### src/rtl/ac97_sample_fifo.sv
`default_nettype none
// ============================================================================
// Module   : ac97_sample_fifo
// Brief    : Stereo PCM sample FIFO that feeds AC-link slots 3/4 once per frame,
//            with prefill gating and an underrun counter. Define
//            AC97_SAMPLE_FIFO_MONO_EN for 16-bit mono entries (slot4 = slot3).
// Revision : 1.0 - initial release
// ============================================================================
module ac97_sample_fifo #(
    parameter int DEPTH   = 16,
    parameter int PREFILL = 8
) (
    input  logic                     ac97_bitclk,
    input  logic                     rst,
    input  logic                     ac97_strobe,
    input  logic                     in_valid,
    output logic                     in_ready,
    input  logic [15:0]              in_left,
    input  logic [15:0]              in_right,
    output logic [19:0]              ac97_out_slot3,
    output logic [19:0]              ac97_out_slot4,
    output logic                     ac97_out_slot3_valid,
    output logic                     ac97_out_slot4_valid,
    output logic [$clog2(DEPTH):0]   fill_level,
    output logic [7:0]               underrun_count
);

    localparam int AW = $clog2(DEPTH);
`ifdef AC97_SAMPLE_FIFO_MONO_EN
    localparam int c_dw = 16;
`else
    localparam int c_dw = 32;
`endif
    localparam logic [AW:0]   c_depth   = (AW+1)'(DEPTH);
    localparam logic [AW:0]   c_prefill = (AW+1)'(PREFILL);
    localparam logic [AW:0]   c_fill_one = (AW+1)'(1);
    localparam logic [AW-1:0] c_ptr_one  = AW'(1);

    typedef enum logic [0:0] {
        S_FILLING = 1'b0,
        S_RUNNING = 1'b1
    } state_t;

    state_t          r_state;
    state_t          w_state_nxt;
    logic [c_dw-1:0] r_mem [DEPTH];
    logic [AW-1:0]   r_wr_ptr;
    logic [AW-1:0]   r_rd_ptr;
    logic [AW:0]     r_fill;
    logic [19:0]     r_slot3;
    logic            r_valid;
    logic [7:0]      r_underrun;
    logic            w_push;
    logic            w_pop;
    logic            w_underrun;
    logic            w_zero_slots;
    logic [c_dw-1:0] w_wdata;
    logic [c_dw-1:0] w_rdata;

    assign in_ready = (r_fill < c_depth);
    assign w_push   = in_valid && in_ready;
    assign w_rdata  = r_mem[r_rd_ptr];

`ifdef AC97_SAMPLE_FIFO_MONO_EN
    assign w_wdata = in_left;
`else
    assign w_wdata = {in_left, in_right};
`endif

    // Strobe decisions use the fill level before this edge's push, so a
    // sample arriving with the strobe cannot be popped by it.
    always_comb begin
        w_state_nxt  = r_state;
        w_pop        = 1'b0;
        w_underrun   = 1'b0;
        w_zero_slots = 1'b0;
        if (ac97_strobe) begin
            case (r_state)
                S_FILLING: begin
                    if (r_fill >= c_prefill) begin
                        w_pop       = 1'b1;
                        w_state_nxt = S_RUNNING;
                    end else begin
                        w_zero_slots = 1'b1;
                    end
                end
                S_RUNNING: begin
                    if (r_fill != '0) begin
                        w_pop = 1'b1;
                    end else begin
                        w_underrun  = 1'b1;
                        w_state_nxt = S_FILLING;
                    end
                end
                default: w_state_nxt = S_FILLING;
            endcase
        end
    end

    always_ff @(posedge ac97_bitclk or posedge rst) begin
        if (rst) begin
            r_state <= S_FILLING;
        end else begin
            r_state <= w_state_nxt;
        end
    end

    always_ff @(posedge ac97_bitclk) begin
        if (w_push) begin
            r_mem[r_wr_ptr] <= w_wdata;
        end
    end

    always_ff @(posedge ac97_bitclk or posedge rst) begin
        if (rst) begin
            r_wr_ptr   <= '0;
            r_rd_ptr   <= '0;
            r_fill     <= '0;
            r_underrun <= '0;
            r_valid    <= 1'b0;
        end else begin
            if (w_push) begin
                r_wr_ptr <= r_wr_ptr + c_ptr_one;
            end
            if (w_pop) begin
                r_rd_ptr <= r_rd_ptr + c_ptr_one;
            end
            case ({w_push, w_pop})
                2'b10:   r_fill <= r_fill + c_fill_one;
                2'b01:   r_fill <= r_fill - c_fill_one;
                default: r_fill <= r_fill;
            endcase
            if (w_underrun && (r_underrun != 8'hFF)) begin
                r_underrun <= r_underrun + 8'd1;
            end
            if (w_pop && (r_state == S_FILLING)) begin
                r_valid <= 1'b1;
            end
        end
    end

    always_ff @(posedge ac97_bitclk or posedge rst) begin
        if (rst) begin
            r_slot3 <= '0;
        end else if (w_pop) begin
            r_slot3 <= {w_rdata[c_dw-1 -: 16], 4'h0};
        end else if (w_zero_slots) begin
            r_slot3 <= '0;
        end
    end

`ifdef AC97_SAMPLE_FIFO_MONO_EN
    assign ac97_out_slot4 = r_slot3;
`else
    logic [19:0] r_slot4;

    always_ff @(posedge ac97_bitclk or posedge rst) begin
        if (rst) begin
            r_slot4 <= '0;
        end else if (w_pop) begin
            r_slot4 <= {w_rdata[15:0], 4'h0};
        end else if (w_zero_slots) begin
            r_slot4 <= '0;
        end
    end

    assign ac97_out_slot4 = r_slot4;
`endif

    assign ac97_out_slot3       = r_slot3;
    assign ac97_out_slot3_valid = r_valid;
    assign ac97_out_slot4_valid = r_valid;
    assign fill_level           = r_fill;
    assign underrun_count       = r_underrun;

endmodule
`default_nettype wire

### config.mk
export PLATFORM = asap7
export DESIGN_NAME = ac97_sample_fifo
export DESIGN_NICKNAME = d
export VERILOG_FILES = /design/src/rtl/ac97_sample_fifo.sv
export SDC_FILE = /design/constraint.sdc
export NUM_CORES = 1
export LEC_CHECK = 0
export ABC_AREA = 1
export ABC_CLOCK_PERIOD_IN_PS = 740
export BUFFER_PORTS_ARGS = -buffer_cell BUFx4_ASAP7_75t_R
export CAP_MARGIN = 20
export CORE_ASPECT_RATIO = 1.25
export CORE_MARGIN = 3
export CORE_UTILIZATION = 33
export CORNER = TC
export DETAILED_ROUTE_END_ITERATION = 16
export SLEW_MARGIN = 30
export SYNTH_ARGS = -nofsm -noshare
export SYNTH_HDL_FRONTEND = slang
export SYNTH_SLANG_ARGS = --single-unit
### constraint.sdc
# times in ps, capacitances in fF
create_clock -name ac97_bitclk -period 740 [get_ports ac97_bitclk]
set_clock_uncertainty 5 [all_clocks]
set_input_delay 37 -clock ac97_bitclk [delete_from_list [all_inputs] [get_ports ac97_bitclk]]
set_output_delay 37 -clock ac97_bitclk [all_outputs]
set_load 5 [all_outputs]
### asap7_excerpts/config.mk
# Some lines of asap7/config.mk
# A value set with ?= is a default, which the design's own settings replace.
export DONT_USE_CELLS          = *x1p*_ASAP7* *xp*_ASAP7*
export DONT_USE_CELLS          += SDF* ICG*
export MIN_ROUTING_LAYER       ?= M2
export MIN_CLK_ROUTING_LAYER   ?= M4
export MAX_ROUTING_LAYER       ?= M7
### asap7_excerpts/tech.lef
# Some lines of asap7/lef/asap7_tech_1x_201209.lef
LAYER M1
  TYPE ROUTING ;
  DIRECTION VERTICAL ;
  PITCH 0.036 ;
  WIDTH 0.018 ;
END M1
LAYER M2
  TYPE ROUTING ;
  DIRECTION HORIZONTAL ;
  WIDTH 0.018 ;
  PITCH 0.045 0.036 ;
END M2
LAYER M3
  TYPE ROUTING ;
  DIRECTION VERTICAL ;
  PITCH 0.036 ;
  WIDTH 0.018 ;
END M3
LAYER M4
  TYPE ROUTING ;
  DIRECTION HORIZONTAL ;
  PITCH 0.048 ;
  WIDTH 0.024 ;
END M4
LAYER M5
  TYPE ROUTING ;
  DIRECTION VERTICAL ;
  PITCH 0.048 ;
  WIDTH 0.024 ;
END M5
LAYER M6
  TYPE ROUTING ;
  DIRECTION HORIZONTAL ;
  PITCH 0.064 ;
  WIDTH 0.032 ;
END M6
LAYER M7
  TYPE ROUTING ;
  DIRECTION VERTICAL ;
  PITCH 0.064 ;
  WIDTH 0.032 ;
  TYPE ROUTING ;
  DIRECTION VERTICAL ;
END M7
# Some lines of asap7/lef/asap7sc7p5t_28_R_1x_220121a.lef
SITE asap7sc7p5t
  CLASS CORE ;
  SIZE 0.054 BY 0.270 ;
END asap7sc7p5t
### asap7_excerpts/setRC.tcl
# Some lines of asap7/setRC.tcl
# Resistance in kohm and capacitance in fF, per um of wire. Final timing uses extracted values instead.
set_layer_rc -layer M2 -resistance 4.62311E-02 -capacitance 1.84542E-01
set_layer_rc -layer M3 -resistance 3.63251E-02 -capacitance 1.53955E-01
set_layer_rc -layer M4 -resistance 2.03083E-02 -capacitance 1.89434E-01
set_layer_rc -layer M5 -resistance 1.93005E-02 -capacitance 1.71593E-01
set_layer_rc -layer M6 -resistance 1.18619E-02 -capacitance 1.76146E-01
set_layer_rc -layer M7 -resistance 1.25311E-02 -capacitance 1.47030E-01
set_wire_rc -signal -resistance 3.23151E-02 -capacitance 1.73323E-01
set_wire_rc -clock -resistance 5.13971E-02 -capacitance 1.44549E-01
### asap7_excerpts/cells.lib
/* Excerpt of the cell library that the flow read, with its values unchanged. Cells: for some kinds
   of gate, the type with the most total area after synthesis of the first run. It also covers part
   of the worst setup path after layout of the first run. Delay tables are given for some arcs of
   that path, cut to the rows and columns near its slews and loads. The other tables are samples,
   cut to their first index points. Units and nominal conditions, the same in each file, are given
   once. Other cells, attributes and tables are omitted. */
/* asap7/lib/NLDM/asap7sc7p5t_AO_RVT_TT_nldm_211120.lib.gz */
library (asap7sc7p5t_AO_RVT_TT_nldm_211120) {
  delay_model : table_lookup;
  capacitive_load_unit (1,ff);
  leakage_power_unit : "1pW";
  time_unit : "1ps";
  voltage_unit : "1V";
  input_threshold_pct_fall : 50;
  input_threshold_pct_rise : 50;
  nom_temperature : 25;
  nom_voltage : 0.7;
  output_threshold_pct_fall : 50;
  output_threshold_pct_rise : 50;
  slew_lower_threshold_pct_fall : 10;
  slew_lower_threshold_pct_rise : 10;
  slew_upper_threshold_pct_fall : 90;
  slew_upper_threshold_pct_rise : 90;
  operating_conditions (PVT_0P7V_25C) {
    process : 1;
    temperature : 25;
    voltage : 0.7;
  }
  cell (AO21x1_ASAP7_75t_R) {
    area : 0.08748;
    leakage_power () {
      value : 121.333;
    }
    pin (Y) {
      direction : output;
      function : "(A1 * A2) + (B)";
    }
    pin (A1) {
      direction : input;
      capacitance : 0.556025;
      rise_capacitance : 0.556025;
      fall_capacitance : 0.547479;
    }
    pin (A2) {
      direction : input;
      capacitance : 0.57002;
      rise_capacitance : 0.57002;
      fall_capacitance : 0.56961;
    }
    pin (B) {
      direction : input;
      capacitance : 0.570737;
      rise_capacitance : 0.56451;
      fall_capacitance : 0.570737;
    }
  }
}
/* asap7/lib/NLDM/asap7sc7p5t_INVBUF_RVT_TT_nldm_220122.lib.gz */
library (asap7sc7p5t_INVBUF_RVT_TT_nldm_211120) {
  lu_table_template (delay_template_7x7_x1) {
    variable_1 : input_net_transition;
    variable_2 : total_output_net_capacitance;
  }
  cell (BUFx3_ASAP7_75t_R) {
    area : 0.08748;
    pin (Y) {
      direction : output;
      function : "A";
      timing () {
        related_pin : "A";
        timing_sense : positive_unate;
        timing_type : combinational;
        cell_fall (delay_template_7x7_x1) {
          index_1 ("20, 40, 80");
          index_2 ("5.76, 11.52, 23.04, 46.08");
          values ( \
            "27.9728, 34.4761, 47.1618, 72.2073", \
            "34.4179, 41.1153, 53.6814, 78.6843", \
            "43.3931, 50.3196, 63.009, 88.0221" \
          );
        }
      }
    }
    pin (A) {
      direction : input;
      capacitance : 0.62959;
      rise_capacitance : 0.62959;
      fall_capacitance : 0.629566;
    }
  }
}
/* asap7/lib/NLDM/asap7sc7p5t_OA_RVT_TT_nldm_211120.lib.gz */
library (asap7sc7p5t_OA_RVT_TT_nldm_211120) {
  lu_table_template (delay_template_7x7_x1) {
    variable_1 : input_net_transition;
    variable_2 : total_output_net_capacitance;
  }
  cell (OAI21x1_ASAP7_75t_R) {
    area : 0.11664;
    leakage_power () {
      value : 140.085;
    }
    pin (Y) {
      direction : output;
      function : "(!A1 * !A2) + (!B)";
      timing () {
        related_pin : "A2";
        timing_sense : negative_unate;
        timing_type : combinational;
        cell_fall (delay_template_7x7_x1) {
          index_1 ("20, 40, 80");
          index_2 ("0.72, 1.44");
          values ( \
            "11.1191, 13.4981", \
            "14.0621, 16.9359", \
            "17.9028, 21.7487" \
          );
        }
      }
    }
    pin (A1) {
      direction : input;
      capacitance : 1.1124;
      rise_capacitance : 1.1124;
      fall_capacitance : 1.09705;
    }
    pin (A2) {
      direction : input;
      capacitance : 0.952497;
      rise_capacitance : 0.952497;
      fall_capacitance : 0.952422;
    }
    pin (B) {
      direction : input;
      capacitance : 1.25069;
      rise_capacitance : 1.24855;
      fall_capacitance : 1.25069;
    }
  }
}
/* asap7/lib/NLDM/asap7sc7p5t_SEQ_RVT_TT_nldm_220123.lib */
library (asap7sc7p5t_SEQ_RVT_TT_nldm_220123) {
  lu_table_template (delay_template_7x7) {
    variable_1 : input_net_transition;
    variable_2 : total_output_net_capacitance;
  }
  power_lut_template (passive_power_template_7x1) {
    variable_1 : input_transition_time;
  }
  cell (DFFASRHQNx1_ASAP7_75t_R) {
    area : 0.37908;
    pin (QN) {
      direction : output;
      function : "IQN";
      timing () {
        related_pin : "CLK";
        timing_sense : non_unate;
        timing_type : rising_edge;
        cell_rise (delay_template_7x7) {
          index_1 ("10, 20, 40");
          index_2 ("5.76, 11.52");
          values ( \
            "80.8384, 105.117", \
            "84.197, 108.496", \
            "89.7751, 114.05" \
          );
        }
      }
    }
    pin (CLK) {
      direction : input;
      capacitance : 0.462899;
      rise_capacitance : 0.462899;
      fall_capacitance : 0.461096;
    }
    pin (D) {
      direction : input;
      capacitance : 0.561679;
      rise_capacitance : 0.561679;
      fall_capacitance : 0.558755;
    }
    pin (RESETN) {
      direction : input;
      capacitance : 0.73979;
      rise_capacitance : 0.73979;
      fall_capacitance : 0.737324;
    }
    pin (SETN) {
      direction : input;
      capacitance : 1.07945;
      rise_capacitance : 1.07724;
      fall_capacitance : 1.07945;
    }
    ff (IQN,IQNN) {
      clear : "!SETN";
      clocked_on : "CLK";
      next_state : "!D";
      preset : "!RESETN";
    }
  }
  cell (DFFHQNx1_ASAP7_75t_R) {
    area : 0.2916;
    leakage_power () {
      value : 229.737;
    }
    pin (QN) {
      direction : output;
      function : "IQN";
    }
    pin (CLK) {
      direction : input;
      capacitance : 0.474736;
      rise_capacitance : 0.474467;
      fall_capacitance : 0.474736;
      internal_power () {
        when : "(!D * !QN)";
        fall_power (passive_power_template_7x1) {
          index_1 ("5, 10");
          values ( \
            "0.573837, 0.570405" \
          );
        }
      }
    }
    pin (D) {
      direction : input;
      capacitance : 0.558822;
      rise_capacitance : 0.558822;
      fall_capacitance : 0.555706;
    }
    ff (IQN,IQNN) {
      clocked_on : "CLK";
      next_state : "!D";
    }
  }
}
/* asap7/lib/NLDM/asap7sc7p5t_SIMPLE_RVT_TT_nldm_211120.lib.gz */
library (asap7sc7p5t_SIMPLE_RVT_TT_nldm_211120) {
  lu_table_template (delay_template_7x7_x1) {
    variable_1 : input_net_transition;
    variable_2 : total_output_net_capacitance;
  }
  cell (NAND2x1_ASAP7_75t_R) {
    area : 0.08748;
    pin (Y) {
      direction : output;
      function : "(!A) + (!B)";
      timing () {
        related_pin : "B";
        timing_sense : negative_unate;
        timing_type : combinational;
        cell_rise (delay_template_7x7_x1) {
          index_1 ("20, 40");
          index_2 ("0.72, 1.44");
          values ( \
            "13.3084, 16.7799", \
            "17.7759, 22.5123" \
          );
        }
      }
    }
    pin (A) {
      direction : input;
      capacitance : 0.990183;
      rise_capacitance : 0.990183;
      fall_capacitance : 0.953971;
    }
    pin (B) {
      direction : input;
      capacitance : 0.990331;
      rise_capacitance : 0.988843;
      fall_capacitance : 0.990331;
    }
  }
  cell (NOR2x1_ASAP7_75t_R) {
    area : 0.08748;
    leakage_power () {
      value : 82.0628;
    }
    pin (Y) {
      direction : output;
      function : "(!A * !B)";
    }
    pin (A) {
      direction : input;
      capacitance : 1.00136;
      rise_capacitance : 0.963743;
      fall_capacitance : 1.00136;
    }
    pin (B) {
      direction : input;
      capacitance : 1.01718;
      rise_capacitance : 1.01718;
      fall_capacitance : 1.01471;
    }
  }
}
-- Use of the excerpt's cells after synthesis of the first run
- cells by type (cell ; count ; total area (um2)):
    DFFHQNx1 ; 512 ; 149.299
    NOR2x1 ; 679 ; 59.399
    AO21x1 ; 598 ; 52.313
    OAI21x1 ; 188 ; 21.928
    DFFASRHQNx1 ; 55 ; 20.849
    NAND2x1 ; 74 ; 6.474
    BUFx3 ; 56 ; 4.899
    types not in the excerpt (29) ; 684 ; 73.687
    total ; 2846 ; 388.849

-- Cell delays on the worst setup path of the routed design of the first run
Loads are pin plus wire capacitance. Wire resistance can move a delay away from a plain table lookup.
- path kind: register to register
- launch clock arrival: 91.1 ps
- arcs (cell ; timing arc ; edges ; input wire delay (ps) ; input transition (ps) ; fanout ; output load (fF) ; cell delay (ps)):
    DFFASRHQNx1 ; CLK -> QN ; rise -> rise ; 0.0 ; 15.0 ; 4 ; 8.39 ; 93.1
    BUFx10 ; A -> Y ; rise -> rise ; 0.5 ; 88.5 ; 29 ; 28.09 ; 48.6
    BUFx24 ; A -> Y ; rise -> rise ; 2.1 ; 38.2 ; 77 ; 74.77 ; 37.2
    BUFx24 ; A -> Y ; rise -> rise ; 8.7 ; 55.3 ; 80 ; 76.69 ; 40.1
    NAND2x1 ; A -> Y ; rise -> fall ; 15.0 ; 69.1 ; 2 ; 1.34 ; 18.8
    BUFx3 ; A -> Y ; fall -> fall ; 0.1 ; 38.9 ; 16 ; 22.17 ; 44.9
    BUFx16f ; A -> Y ; fall -> fall ; 8.3 ; 66.9 ; 20 ; 24.79 ; 39.1
    OAI22x1 ; B1 -> Y ; fall -> rise ; 11.4 ; 41.9 ; 1 ; 1.15 ; 22.4
    OAI21x1 ; A1 -> Y ; rise -> fall ; 0.0 ; 32.0 ; 1 ; 1.03 ; 13.2
    NAND2x1 ; B -> Y ; fall -> rise ; 0.1 ; 37.3 ; 1 ; 1.08 ; 19.5
    OAI21x1 ; A2 -> Y ; rise -> fall ; 0.1 ; 33.7 ; 1 ; 1.12 ; 14.6
    OAI21x1 ; A1 -> Y ; fall -> rise ; 0.1 ; 36.0 ; 1 ; 0.60 ; 17.9
- arrival: 547.1 ps
- data required time: 803.6 ps
- path slack: 256.4 ps

==> metrics.txt, run 1 <==
Critical Path Slowest Stage Cell DFFASRHQNx1; total core area 1170 um^2; worst path bufs/invs 5; CP top delay family buffers and inverters; static leakage power 316 nW; WP data required 804 ps; Synth cell types 36; worst vdd ir 4.61 mV; total gr overflow 0; Clock transition at path regs 16 ps; area delta synth->final 5.57%; minimum clock period after layout 484 ps; drt total wl 8.97 mm; MaxCap Viol Count 0; max-slew violation count 0; Port Buffers 83; TNS Setup 0 ps; sequential fraction of the synthesis area 43.8%; Max Fclk 2.07 GHz; fin nets 2931; max_slew headroom 27.0%; Mapped Avg Cell Area 0.137 um^2; routed len/inst 2.74 um; placed cell count 3126; half-perimeter wire length after placement 5.02 mm; crit-path max FO 80; PwrDens 12600 nW/um^2; Final Non-Filler Cells 3271; Simple-Gate Fraction of Synth Area 19.4%; Final ANT Viol Nets 0; pin slew with the least headroom to its limit 234 ps; kind of critical path flip-flop to flip-flop; Rows 141; die area 1630 um^2; vias in the first global route 21600; RePlAce Congestion 0.532; CP max stage delay 93 ps; largest net degree at the start of global routing 185; XOR/XNOR share of the synthesized area 0.619%; Synth Cell Area 389 um^2; hold buffer count at CTS 75; CTS tree done; Compound-Gate Fraction of Synth Area 28.0%; sequential cell area 170 um^2; hold_ws 5.55 ps; adder-cell share of the synthesized area 0.105%; final hold vios 0; CTS Root Cell BUFx8; final setup fails 0; worst path cell trace BUFx10 > BUFx24 > BUFx24 > NAND2x1 > BUFx3 > BUFx16f > OAI22x1 > OAI21x1 > NAND2x1 > OAI21x1 > OAI21x1; Mapped Cells 2846; Setup crit start kind flip-flop; initial detailed-routing violation count 453; Post-CTS Resized 0; RSZ-0062 raised after global routing false; #FFs+latches synth 567; drt drc 0; Skew-Pair Late Insertion Delay 93 ps; worst slack at placement 262 ps; Via density 7.43; Die W 36.7 um; Yosys Warn Count 1; die height 44.4 um; CTS max path bufs 3; Total GRT Usage 6.42%; Clock H-tree levels 2; Power Total 5.19 mW; setup ws final 256 ps; cell mode on critical path OAI21x1; total CTS buffers 34; Tcrit/Tclk final 65.3%; status finished, final reports clean; critical path arrival 547 ps; Post-CTS Setup Repair Bufs 0; first drt pass iteration count 4; Initial Utilization 33.3%; first-pass GRT wire length 13.2 mm; Hold Crit Class input pin to asynchronous set/reset pin; largest family of logic cells by synthesized area compound AO/OA/AOI/OAI gates; I/O pin count 92; via count 24300; share of layout cells above drive strength 1 15.7%; critical path capture point type flip-flop; clk sink count 567; footprint of the multi-input gates 187 um^2; antenna diode count 0; fill count 5410
[report_power, final]
group	switching [mW]	internal, mW	leakage, nW
registers	0.353	1.75	125
clock network	0.333	0.382	21.7
logic	1.21	1.16	169
total	1.90	3.29	316
[synth_stat cells (all sizes together)]
cell,number,area share [%]
OA22,21,0.79
FA,2,0.10
BUF,258,7.3
OR3,51,1.1
NOR3,8,0.33
OAI22,5,0.19
AND3,22,0.64
OR5,1,0.030
NAND2,78,1.8
OAI21,188,5.6
INV,67,0.81
TIELO,1,0.011
DFFHQN,512,38
AND2,4,0.10
AOI211,1,0.045
NOR2,681,15
AOI21,155,4.6
TIEHI,1,0.011
OA21,54,1.4
DFFASRHQN,55,5.4
XOR2,15,0.62
AO21,666,15
[registers in the layout, indices dropped and copies added (netlist names)]
name,count
r_state,1
ac97_out_slot3_valid,1
ac97_out_slot4,16
r_mem,512
r_wr_ptr,4
r_rd_ptr,4
ac97_out_slot3,16
fill_level,5
underrun_count,8
[path summary, 6_finish.rpt]
| path | start | endpoint | slack [ps] | depth (start not counted) |
|---|---|---|---|---|
| max | r_rd_ptr[0] | ac97_out_slot3[17] | 256 | 11 |
| min | rst | ac97_out_slot3[12] | 6 | 4 |
| max reg2reg | r_rd_ptr[0] | ac97_out_slot3[17] | 256 | 11 |
| min reg2reg | underrun_count[7] | underrun_count[7] | 50 | 1 |
| max in group asynchronous | rst | r_rd_ptr[0] | 595 | 5 |
| min in group ac97_bitclk | in_left[15] | r_mem[9][31] | 6 | 3 |
[tightest hold or removal path: cells and delay by family]
| family | cells | cell delay [ps] |
|---|---|---|
| buffers and inverters | 4 | 104 |
[area by class of cell]
class	instances	area share, %
multi-input combinational	1952	45.6
sequential	567	41.4
timing repair buffer	208	5.51
clock buffer	52	3.25
tap	353	2.51
inverter	67	0.828
tie	63	0.671
clock inverter	9	0.220
[kinds of logic after synthesis]
group                      Yosys count
other                                2
buffers and inverters              325
adders and majority gates            2
and+or+nand+nor                    845
xor gates and xnor gates            15
DFF                                567
AOI/OAI and AO/OA                 1090
[cells in the final DEF, fill, tap and decap left out, types with 5 or more instances in the layout]
cell,count
OA22x2,21
DFFASRHQNx1,55
NAND2x1,74
OA21x2,54
INVx3,5
AO21x2,68
TIEHIx1,55
BUFx10,6
BUFx8,5
OAI22x1,5
AND3x1,17
XOR2x2,15
BUFx16f,33
INVx2,10
OAI21x1,188
TIELOx1,8
BUFx4,83
OR3x1,51
AND3x4,5
BUFx2,80
BUFx3,16
AO21x1,598
BUFx4f,5
AOI21x1,155
BUFx6f,21
DFFHQNx1,512
NOR2x1,679
BUFx24,6
INVx1,51
NOR3x1,8
[per-layer routing]
layer / track usage (%) / wire (um)
M6: 0 / 0
M5: 0.913 / 158
M3: 12.8 / 4230
M2: 16.0 / 3940
M4: 1.36 / 643
M7: 0 / 0
[per-stage QoR]
stage | util [%] | cell area (um^2)
finish | 35.2 | 411
detailed placement | 33.3 | 388
global placement | 33.0 | 386
floorplan | - | 392
CTS | 34.9 | 408
global route | 35.2 | 411
No activity file was read; power rests on OpenSTA's default activity.
==> run 2, diff against run 1 <==
- ABC_CLOCK_PERIOD_IN_PS: 740 -> 430
- clock period: 740 -> 430 ps (I/O delays scaled with it)
==> run 2 against run 1 <==
Clock power rose by 61%. First-iteration DRC count rose by 1.1%. Cell area increased by 0.75%. Setup slack lost 210 ps. Sequential power is 72% higher. Register-to-register slack got worse by 210 ps. Maximum frequency up 27%.
==> metrics.txt, run 2 (synthesized netlist as in run 1, its figures left out) <==
clock share of power 13.0% (-0.8 points); Total GRT Usage 6.45% (+0.030 points); fin nets 3013 (+2.8%); max reg flops 512 (unchanged); half-perimeter wire length after placement 5.29 mm (+5.4%); commonest non-fill, non-tap cells in the layout 679 x NOR2x1, 598 x AO21x1, 512 x DFFHQNx1; Setup crit start kind flip-flop; Post-CTS Resized 0 (unchanged); Cell Int Power 5.60 mW (+70%); FF-to-FF Start fill_level[4]; minimum clock period after layout 380 ps (-104 ps); static leakage power 317 nW (+0.28%); drt drc 0 (unchanged); routed len/inst 2.70 um (-1.6%); CTS max path bufs 3 (unchanged); critical path arrival 455 ps (-93 ps); Final ANT Viol Nets 0 (unchanged); total CTS buffers 31 (-8.8%); MaxCap Viol Count 0 (unchanged); HP Start in_right[9]; total gr overflow 0 (unchanged); Clock H-tree levels 1 (-1); share of layout cells above drive strength 1 17.9% (+2.2 points); crit-path max FO 16 (-80%); kind of critical path flip-flop to flip-flop; Logic pwr share 46.2% (+0.5 points); Via density 7.42 (-0.13%); clk sink count 567 (unchanged); via count 24900 (+2.3%); M4 Wirelength 672 um (+4.5%); wl on M2 3.93 mm (about the same); Port Buffers 83 (unchanged); setup slack, reg-to-reg 50 ps (-206 ps); sw frac 36.8% (+0.21 points); Tcrit/Tclk final 88.3% (+23 points); RePlAce Congestion 0.547 (+2.8%); status finished, final reports clean; die area 1630 um^2 (unchanged); Clock transition at path regs 20 ps (+4 ps); TNS Setup 0 ps (unchanged); PwrDens 21400 nW/um^2 (+69%); Post-CTS Setup Repair Bufs 0 (unchanged); drt total wl 9.04 mm (+0.81%); Net Switching 3.27 mW (+72%); first drt pass iteration count 5 (+1); Max Fclk 2.63 GHz (+27%); reg2reg end ac97_out_slot3[17]; max_slew headroom 33.8% (+6.8 points); Biggest register r_mem; Rows 141 (unchanged); initial detailed-routing violation count 458 (+1.1%); WP data required 505 ps (-299 ps); final setup fails 0 (unchanged); area delta synth->final 6.37%; final hold vios 0 (unchanged); Die W 36.7 um (unchanged); CTS Root Cell BUFx8; worst vdd ir 6.98 mV (+52%); Flop pwr share 40.8% (+0.3 points); hold_ws 11.7 ps (+6.13 ps); Hold Crit Class input pin to flip-flop; reg2reg path depth 9 (-2); total core area 1170 um^2 (unchanged); antenna diode count 0 (unchanged); die height 44.4 um (unchanged); fill count 5422 (+0.22%); M3 WL 4.31 mm (+1.9%); vias in the first global route 22000 (+1.9%); critical path capture point type flip-flop; Initial Utilization 33.3% (unchanged); max-slew violation count 0 (unchanged); RSZ-0062 raised after global routing false; Skew-Pair Late Insertion Delay 109 ps (+16 ps); I/O pin count 92 (unchanged); hold path endpoint r_mem[12][9]; CTS tree done; largest net degree at the start of global routing 104 (-44%); most common cell after layout, fill and taps aside NOR2x1; hold depth 5; pin slew with the least headroom to its limit 212 ps (-21.8 ps); first-pass GRT wire length 13.3 mm (+0.91%)
run 2: area by class of cell:
class,instances,area [um^2],share of cell area [%]
clock buffers,53,12.5,3.03
clock inverters,4,0.335,0.0811
inverters,67,3.40,0.821
multi-input cells,1952,187,45.2
flip-flops and latches,567,170,41.1
well taps,353,10.3,2.49
tie cells,63,2.76,0.666
repair buffers,293,27.1,6.55
run 2: power groups by stage:
| stage | combinational, mW | sequential, mW | clock (mW) |
|---|---|---|---|
| floorplan | 3.59 | 3.61 | 0 |
| global placement | 4.02 | 3.68 | 0 |
| detailed placement | 4.03 | 3.68 | 0 |
| CTS | 4.12 | 3.62 | 1.16 |
| global route | 4.32 | 3.66 | 1.20 |
| finish | 4.10 | 3.62 | 1.15 |
run 2: how the worst max path moves through the flow:
stage | slack (ps) | startpoint | cells after the start | end
global placement | 66 | fill_level[4] | 9 | ac97_out_slot3[14]
detailed placement | 61 | fill_level[4] | 9 | ac97_out_slot3[17]
floorplan | 19 | fill_level[4] | 10 | fill_level[3]
finish | 50 | fill_level[4] | 9 | ac97_out_slot3[17]
CTS | 54 | fill_level[4] | 9 | ac97_out_slot3[17]
global route | 40 | fill_level[4] | 8 | r_mem[6][14]
run 2: timing repair:
action	in CTS	in global routing
endpoints found under the setup margin	0	0
hold buffers	144	0
hold endpoints to repair	552	0
run 2: layer usage:
metal / track usage [%] / vias to the layer above / part of all wire, %
M1: - / 9625 / -
M2: 16.0 / 14200 / 44
M3: 13.1 / 967 / 48
M4: 1.27 / 82 / 7.4
M5: 0.761 / 0 / 1.4
M6: 0 / 0 / 0
M7: 0 / - / 0
run 2: critical path, stage by stage, from the launching register on:
cell and delay, ps:
DFFASRHQNx1 80, NAND2x1 30, NOR2x1 15, AOI21x1 23, NAND2x2 16, BUFx3 33
INVx4 39, BUFx3 53, OAI21x1 24, OAI21x1 16
run 2: through the flow:
step	worst slack (ps)	power [mW]	std cells	instance area [um^2]	utilization, %
finish	50.3	8.86	3352	414	35.4
global route	40.3	9.18	3352	414	35.4
CTS	53.9	8.90	3352	414	35.4
detailed placement	61.4	7.71	3151	390	33.4
global placement	65.9	7.70	3151	390	33.4
floorplan	18.6	7.20	2907	392	-
==> run 3, diff against run 2 <==
- CTS_BUF_LIST: default -> BUFx4_ASAP7_75t_R
==> run 3 against run 2 <==
Via count increased by 2.5%. Routed wire length up 2.1%. Critical path depth decreased by 1. Total power is 1.3% higher. Global-route usage is 0.18 points higher. Sequential power about the same. Final cell count is 4.2% higher. Count of clock-buffer cells in the layout is 109 higher. Highest routed layer unchanged.
==> metrics.txt, run 3 (synthesized netlist as in run 1, its figures left out) <==
vias in the first global route 22800 (+3.6%); setup slack, reg-to-reg 54 ps (+4 ps); worst vdd ir 6.98 mV (about the same); Die W 36.7 um (unchanged); final hold vios 0 (unchanged); Final Instance Area 420 um^2 (+1.5%); Max Fclk 2.66 GHz (+1.0%); RSZ-0062 raised after global routing false; routed len/inst 2.64 um (-2.1%); drt drc 0 (unchanged); Final ANT Viol Nets 0 (unchanged); pin slew with the least headroom to its limit 213 ps (+1.58 ps); Setup crit start kind flip-flop; RePlAce Congestion 0.547 (unchanged); Via density 7.30 (-1.6%); Port Buffers 83 (unchanged); Hold Crit Class input pin to flip-flop; via count 25500 (+2.5%); total CTS buffers 102 (+230%); MaxCap Viol Count 0 (unchanged); I/O pin count 92 (unchanged); total core area 1170 um^2 (unchanged); static leakage power 319 nW (+0.69%); wl on M2 3.94 mm (+0.25%); kind of critical path flip-flop to flip-flop; critical path capture point type flip-flop; drt total wl 9.23 mm (+2.1%); CTS Root Cell BUFx4; PwrDens 21400 nW/um^2 (-0.16%); clk sink count 567 (unchanged); Biggest register r_mem; final setup fails 0 (unchanged); Clock H-tree levels 3 (+2); M3 WL 4.32 mm (+0.32%); reg2reg path depth 8 (-1); Tcrit/Tclk final 87.4% (-0.88 points); Clock transition at path regs 18 ps (-2 ps); Power Total 8.98 mW (+1.3%); max_slew headroom 33.4% (-0.49 points); max reg flops 512 (unchanged); fin nets 3100 (+2.9%); share of layout cells above drive strength 1 21.7% (+3.7 points); Rows 141 (unchanged); half-perimeter wire length after placement 5.29 mm (unchanged); antenna diode count 0 (unchanged); status finished, final reports clean; CTS tree done; max-slew violation count 0 (unchanged); setup ws final 54.0 ps (+3.77 ps); Initial Utilization 33.3% (unchanged); worst slack at placement 61.4 ps (unchanged); Critical Path Slowest Stage Cell AND3x1; total gr overflow 0 (unchanged); die area 1630 um^2 (unchanged); hold path endpoint r_mem[12][14]; CP max stage delay 82 ps (about the same); CTS max path bufs 3 (unchanged); largest net degree at the start of global routing 104 (unchanged); minimum clock period after layout 376 ps (-3.77 ps); area delta synth->final 7.95%; commonest non-fill, non-tap cells in the layout 679 x NOR2x1, 598 x AO21x1, 512 x DFFHQNx1; HP Start in_right[14]; worst path cell trace NAND2x2 > INVx5 > AND3x4 > AND3x1 > BUFx6f > NOR2x1 > AO21x1 > BUFx2; reg2reg end r_mem[6][10]; most common cell after layout, fill and taps aside NOR2x1; Placed Instance Area 390 um^2 (unchanged); crit-path max FO 22 (+6); first-pass GRT wire length 13.5 mm (+1.9%); Skew-Pair Late Insertion Delay 113 ps (+4 ps); TNS Setup 0 ps (unchanged); initial detailed-routing violation count 524 (+14%); WP data required 530 ps (+25 ps); M4 Wirelength 756 um (+13%); first drt pass iteration count 6 (+1); Total GRT Usage 6.63% (+0.18 points); hold depth 5 (unchanged); die height 44.4 um (unchanged); FF-to-FF Start fill_level[4]; critical path arrival 476 ps (+22 ps)
run 3: cell count changes in the layout (fill, tap and decap cells not counted), moves of 3 or more:
cell | before | now
BUFx4 | 83 | 245
BUFx16f | 28 | 0
BUFx10 | 13 | 6
BUFx4f | 3 | 0
INVx2 | 10 | 28
BUFx8 | 3 | 0
BUFx2 | 155 | 160
run 3: worst max path at each step:
stage	startpoint	to	slack, ps	cells past startpoint
final	fill_level[4]	r_mem[6][10]	54	8
after global routing	fill_level[4]	r_mem[6][10]	41	8
after CTS	fill_level[4]	ac97_out_slot3[17]	58	9
after detailed placement	fill_level[4]	ac97_out_slot3[17]	61	9
after global placement	fill_level[4]	ac97_out_slot3[14]	66	9
after floorplan	fill_level[4]	fill_level[3]	19	10
run 3: worst max-delay path: cells and delay by family (launching register included):
kind                   cells  cell delay [ps]
AOI/OAI and AO/OA          1               24
buffers and inverters      3               86
DFF                        1               80
and+or+nand+nor            4              156
run 3: power by group:
part           switching [mW]  total (mW)  internal [mW]
logic                    2.11        4.10           1.99
registers               0.612        3.62           3.00
clock network           0.588        1.26          0.676
run 3: layout make-up:
cell class	instances	area, um^2
Clock inverter	21	1.31
Inverter	67	3.40
Fill cell	5512	748
Tie cell	63	2.76
Multi-Input combinational cell	1952	187
Sequential cell	567	170
Clock buffer	162	16.5
Tap cell	353	10.3
Timing Repair Buffer	309	28.2
run 3: what timing repair did:
action	in CTS	in global routing
hold buffers	155	5
resized for setup	0	0
hold endpoints to repair	557	26
setup buffers	0	0
run 3: metal layers:
metal / share of wire [%] / up-vias / global-route usage, %
M1: - / 9854 / -
M2: 43 / 14400 / 15.9
M3: 47 / 1053 / 13.2
M4: 8.2 / 169 / 1.72
M5: 2.2 / 0 / 1.37
M6: 0 / 0 / 0
M7: 0 / - / 0
run 3: per-stage QoR:
| stage | cells | util, % | hold slack [ps] |
|---|---|---|---|
| 3_5_place_dp | 3151 | 33.4 | 50.6 |
| 5_1_grt | 3494 | 35.9 | 0.0732 |
| 3_3_place_gp | 3151 | 33.4 | 50.7 |
| 4_1_cts | 3489 | 35.9 | 0.154 |
| 2_1_floorplan | 2907 | - | 24.7 |
| 6_report | 3494 | 35.9 | 10.1 |
